[src/rtl/systolic_out_collector.sv]
// systolic_out_collector
//   Reassembles staggered per-column results from the systolic array into
//   column-aligned vectors, buffers them in a small circular FIFO and hands
//   them to the feature-map writer over valid/ready. Signals end-of-frame
//   once everything has drained and keeps sticky error flags.
//
// Ports
//   clk, nrst        : clock (rising edge), asynchronous active-low reset
//   systolic_out     : per-column result, slot c valid when out_en[c]
//   out_en           : per-column capture strobes
//   conv_finish      : convolution complete (may be a one-cycle pulse)
//   clear_err        : synchronous clear of the sticky error bits
//   out_data         : vector at the FIFO head (0 when empty)
//   out_valid        : FIFO non-empty
//   out_ready        : consumer accepts the head vector
//   occupancy        : number of stored vectors
//   frame_done       : one-cycle pulse, convolution fully drained
//   err_overflow     : completed vector dropped, FIFO full
//   err_dup          : a column strobed twice within one vector
//   err_partial      : conv_finish arrived with an incomplete vector
module systolic_out_collector #(
    parameter int width = 8,
    parameter int col   = 3,
    parameter int DEPTH = 4
) (
    input  logic                             clk,
    input  logic                             nrst,
    input  logic [col-1:0][width-1:0]        systolic_out,
    input  logic [col-1:0]                   out_en,
    input  logic                             conv_finish,
    input  logic                             clear_err,
    output logic [col-1:0][width-1:0]        out_data,
    output logic                             out_valid,
    input  logic                             out_ready,
    output logic [$clog2(DEPTH+1)-1:0]       occupancy,
    output logic                             frame_done,
    output logic                             err_overflow,
    output logic                             err_dup,
    output logic                             err_partial
);

    localparam int OCC_W = $clog2(DEPTH + 1);
    localparam int PTR_W = (DEPTH > 1) ? $clog2(DEPTH) : 1;

    logic [col-1:0][width-1:0] hold;
    logic [col-1:0][width-1:0] assembled;
    logic [col-1:0]            captured;
    logic [col-1:0]            accept;
    logic [col-1:0]            cap_all;

    logic [col-1:0][width-1:0] mem [DEPTH];
    logic [PTR_W-1:0]          rd_ptr;
    logic [PTR_W-1:0]          wr_ptr;

    logic complete, dup_hit, pop, room, push, ovf_hit, part_hit;
    logic pending_done;

    // Only columns not yet captured in this vector are accepted; a repeat
    // strobe leaves the slot untouched and is reported as a duplicate.
    assign accept   = out_en & ~captured;
    assign cap_all  = captured | accept;
    assign complete = &cap_all;
    assign dup_hit  = |(out_en & captured);

    always_comb begin
        assembled = hold;
        for (int c = 0; c < col; c++) begin
            if (accept[c]) assembled[c] = systolic_out[c];
        end
    end

    assign out_valid = (occupancy != '0);
    assign pop       = out_valid & out_ready;
    // A full FIFO can still take a vector when the head leaves this cycle.
    assign room      = (occupancy < OCC_W'(DEPTH)) | pop;
    assign push      = complete & room;
    assign ovf_hit   = complete & ~room;
    assign part_hit  = conv_finish & (|captured) & ~complete;

    // Head is gated so that an empty FIFO (including right after reset)
    // presents zero rather than stale storage.
    assign out_data   = out_valid ? mem[rd_ptr] : '0;
    assign frame_done = pending_done & (occupancy == '0) & ~push &
                        (captured == '0);

    // Assembly and FIFO storage: data only, qualified by captured/occupancy.
    always_ff @(posedge clk) begin
        for (int c = 0; c < col; c++) begin
            if (accept[c]) hold[c] <= systolic_out[c];
        end
        if (push) mem[wr_ptr] <= assembled;
    end

    // Control state.
    always_ff @(posedge clk or negedge nrst) begin
        if (!nrst) begin
            captured     <= '0;
            rd_ptr       <= '0;
            wr_ptr       <= '0;
            occupancy    <= '0;
            pending_done <= 1'b0;
            err_overflow <= 1'b0;
            err_dup      <= 1'b0;
            err_partial  <= 1'b0;
        end else begin
            // Completion (pushed or dropped) and a partial discard both
            // restart assembly from an empty mask.
            if (complete || part_hit) captured <= '0;
            else                      captured <= cap_all;

            if (push) begin
                wr_ptr <= (wr_ptr == PTR_W'(DEPTH - 1)) ? '0 : wr_ptr + PTR_W'(1);
            end
            if (pop) begin
                rd_ptr <= (rd_ptr == PTR_W'(DEPTH - 1)) ? '0 : rd_ptr + PTR_W'(1);
            end
            if (push && !pop)      occupancy <= occupancy + OCC_W'(1);
            else if (pop && !push) occupancy <= occupancy - OCC_W'(1);

            // Repeated conv_finish while pending merges into one pulse.
            if (frame_done)       pending_done <= 1'b0;
            else if (conv_finish) pending_done <= 1'b1;

            // Set wins over a simultaneous clear.
            if (ovf_hit)        err_overflow <= 1'b1;
            else if (clear_err) err_overflow <= 1'b0;
            if (dup_hit)        err_dup <= 1'b1;
            else if (clear_err) err_dup <= 1'b0;
            if (part_hit)       err_partial <= 1'b1;
            else if (clear_err) err_partial <= 1'b0;
        end
    end

endmodule

[config.mk]
export PLATFORM = ihp-sg13g2
export DESIGN_NAME = systolic_out_collector
export DESIGN_NICKNAME = d
export VERILOG_FILES = /design/src/rtl/systolic_out_collector.sv
export SDC_FILE = /design/constraint.sdc
export NUM_CORES = 1
export LEC_CHECK = 0
export BUFFER_PORTS_ARGS = -buffer_cell sg13g2_buf_2
export CAP_MARGIN = 20
export CORE_AREA = 24 24 182 185
export DETAILED_ROUTE_END_ITERATION = 8
export DIE_AREA = 0 0 206 209
export PLACE_DENSITY_LB_ADDON = 0.12
export SYNTH_ARGS = -nofsm -noshare
export SYNTH_HDL_FRONTEND = slang
export SYNTH_SLANG_ARGS = --single-unit
[constraint.sdc]
create_clock -name clk -period 1.45 [get_ports clk]
set_input_delay 0.2175 -clock clk [delete_from_list [all_inputs] [get_ports clk]]
set_output_delay 0.2175 -clock clk [all_outputs]
set_load 0.01 [all_outputs]
==> results.toml <==
[status]
status = "complete, but fails checks"
violations = "fanout limit"

[sta]
hold_ws_ns = 0.0491
fin_ws_ns = 0.0443
period_share_pct = 96.9
hold_viol = 0
fmax_mhz = 711
fin_skew_ns = 0.00522
drv_fanout = 1
worstMarginPinSlew_ns = 0.331
timing.final.crit_period_ns = 1.41
tns_ns = 0
rsz0062_at_grt = "yes"
slew-limit-headroom_pct = 86.8
finalSetupViolCount = 0
drv_slew = 0

[clock_network]
cts_tree = "done"
cts_buffers = 49
path_clk_slew_ns = 0.03
ctsHtreeMaxLevel = 5
clock_latency_ns = 0.37
cts_buffer_depth = 3
cts_sinks = 134
cts_root_buf = "buf_8"
cts_hold_buf = 0

[route]
wl_um = 18400
drtAntennaViolNets = 0
dr_wl_metal4_um = 59
drtPass1Iterations = 4
drtIter0Drc = 83
drc = 0
wl_metal3_um = 8630
vias = 3547
vias_per_cell = 5.47
metal2_length_um = 9750
avgRoutedWirePerCell_um = 28.4

[floorplanning]
dieHeight_um = 209
core_area_um2 = 24500
tap_cells = 0
top_level_ports = 64
dieArea_um2 = 43100
rows = 41
start_util_pct = 44.9
die_w_um = 206

[logic_synthesis]
synth_cell_type_count = 30
synth_seq_cells = 134
synth_cells = 391
yosysSeqAreaShare_pct = 59.8
syn-cell-area_um2 = 11000
yosys_warnings = 1
syn_area_per_cell_um2 = 28.1

[place]
dp_hpwl_um = 13200
portBuffers = 63
place_ws_ns = -0.0241
routabilityCongestion = 0.494

[critical_path]
r2r_cells = 5
ff2ff_setup_slack_ns = 0.06
path_common_cell = "buf_8"
cp_slowest_cell = "dfrbpq_2"
critical_path_arrival_ns = 1.19
cp-end-kind = "output pin"
timing.rr.end = "mem[0][17]$_DFFE_PP_"
r2r_start = "captured[0]$_DFF_PN0_"
path_class = "register to output pin"
start_kind = "register"
cp_num_buf_inv = 3
path_cells = "buf_8 -> nor3_2 -> buf_8 -> and4_1 -> buf_2"
crit_family = "simple AND/OR/NAND/NOR gates"
required_ns = 1.23
cp_max_fo = 5
crit_path_max_incr_delay_ns = 0.19

[global_routing]
grt_pass1_wl_um = 28500
overflow = 0
antenna_found_initial = 0
grt_pass1_vias = 4095
grt_max_degree = 17
grt_usage_pct = 5.90

[power_and_ir_drop]
cellPowerDensity_nw_per_um2 = 1220
ir_drop_uv = 15400
leakagePower_nw = 758
p_total_mw = 17.2

[final_layout]
final_nets = 677
layout_commonest_cell = "dfrbpq_1"
antenna_cells = 0
fin_util_pct = 57.7
final_cell_mix = "dfrbpq_1, mux2_1, tiehi, buf_2, buf_8"
syn2layout_area_growth_pct = 28.7
drive_gt1_share_pct = 23.6

[worst_hold_path]
min_to = "pending_done$_DFFE_PN0P_"
holdPathStages = 3
min_path_type = "primary input to register"
worstHoldStart = "conv_finish"

[flow_run]
drv_cap = 0
-- synthesized netlist by cell type --
library cell / n / area (um2)
mux4_1: 25 / 953
xor2_1: 1 / 14.5
a22oi_1: 3 / 32.5
and3_1: 2 / 25.4
a221oi_1: 1 / 14.5
nor4_2: 1 / 21.8
tiehi: 1 / 7.26
nand3_1: 1 / 9.07
nor2_1: 11 / 79.8
nor2b_1: 29 / 263
buf_1: 10 / 72.6
and4_1: 1 / 14.5
xnor2_1: 3 / 43.5
nand3b_1: 2 / 25.4
inv_1: 6 / 32.7
buf_8: 6 / 142
nand2b_1: 1 / 9.07
nand2_1: 8 / 58.1
or3_1: 1 / 12.7
nor4_1: 2 / 21.8
a21o_1: 2 / 25.4
dfrbpq_1: 134 / 6560
nor2b_2: 1 / 12.7
o21ai_1: 3 / 27.2
buf_2: 3 / 27.2
buf_4: 4 / 58.1
mux2_1: 120 / 2180
buf_16: 4 / 181
nor3_1: 4 / 36.3
or4_1: 1 / 14.5
-- cells by family (layout without fill, tap and decap cells) --
family / count (synthesis) / in the layout / synth area share [%]
multiplexers: 145 / 145 / 28.5
flip-flops: 134 / 134 / 59.8
AND/OR/NAND/NOR: 65 / 65 / 5.50
buffers and inverters: 33 / 172 / 4.68
AO/OA/AOI/OAI: 9 / 9 / 0.908
XOR/XNOR: 4 / 4 / 0.529
other: 1 / 120 / 0.0661
-- repair_timing --
item                                   CTS  global route
endpoints found under the hold margin    0             0
pin swaps                                1             2
setup endpoints to repair               24            67
gates resized for setup                 15            24
setup buffers                            1             8
-- stage by stage --
stage	instances	cell area, um2
6_report	649	14100
5_1_grt	649	14100
4_1_cts	641	13900
3_5_place_dp	585	12300
3_3_place_gp	585	12300
2_1_floorplan	510	11800
-- worst reg2reg max path, stage delays in order (launching register included) --
cell,delay (ns)
dfrbpq_1,0.20
nor2_1,0.06
nor4_2,0.30
nand2_1,0.29
buf_1,0.23
mux2_1,0.17
-- per-layer routing --
layer / part of all wire, % / vias to the layer above / GRT usage [%]
Metal5: 0 / - / 0
Metal4: 0.32 / 0 / 0
Metal3: 47 / 14 / 10.2
Metal2: 53 / 1590 / 13.7
Metal1: - / 1943 / -
-- power breakdown --
group | switching, mW | internal (mW)
Combinational | 1.69 | 2.96
Sequential | 0.597 | 7.33
Clock | 1.35 | 3.28
Total | 3.63 | 13.6
-- cell type report --
cell class | count | area (um2)
Fill cell | 1244 | 10300
Sequential cell | 134 | 6570
Multi-Input combinational cell | 223 | 3920
Clock buffer | 49 | 1500
Timing Repair Buffer | 111 | 1200
Tie cell | 120 | 871
Inverter | 6 | 34.5
Clock inverter | 6 | 32.7
-- how the worst max path moves through the flow --
stage,from,end,slack (ns),depth (start not counted)
final,occupancy[2]$_DFFE_PN0P_,frame_done,0.04,5
after global routing,captured[1]$_DFF_PN0_,mem[0][17]$_DFFE_PP_,-0.09,5
after CTS,rd_ptr[0]$_DFFE_PN0P_,out_data[22],-0.02,4
after detailed placement,out_en[1],mem[3][15]$_DFFE_PP_,-0.02,6
after global placement,out_en[1],mem[3][20]$_DFFE_PP_,0.05,6
after floorplan,occupancy[2]$_DFFE_PN0P_,mem[3][10]$_DFFE_PP_,0.27,7
-- registers in the layout, summed over array words and instances (netlist names) --
signal / cells
wr_ptr: 2
pending_done: 1
mem: 96
err_dup: 1
err_partial: 1
err_overflow: 1
captured: 3
occupancy: 3
hold: 24
rd_ptr: 2
Note: power is estimated with default switching activity, not from simulation.
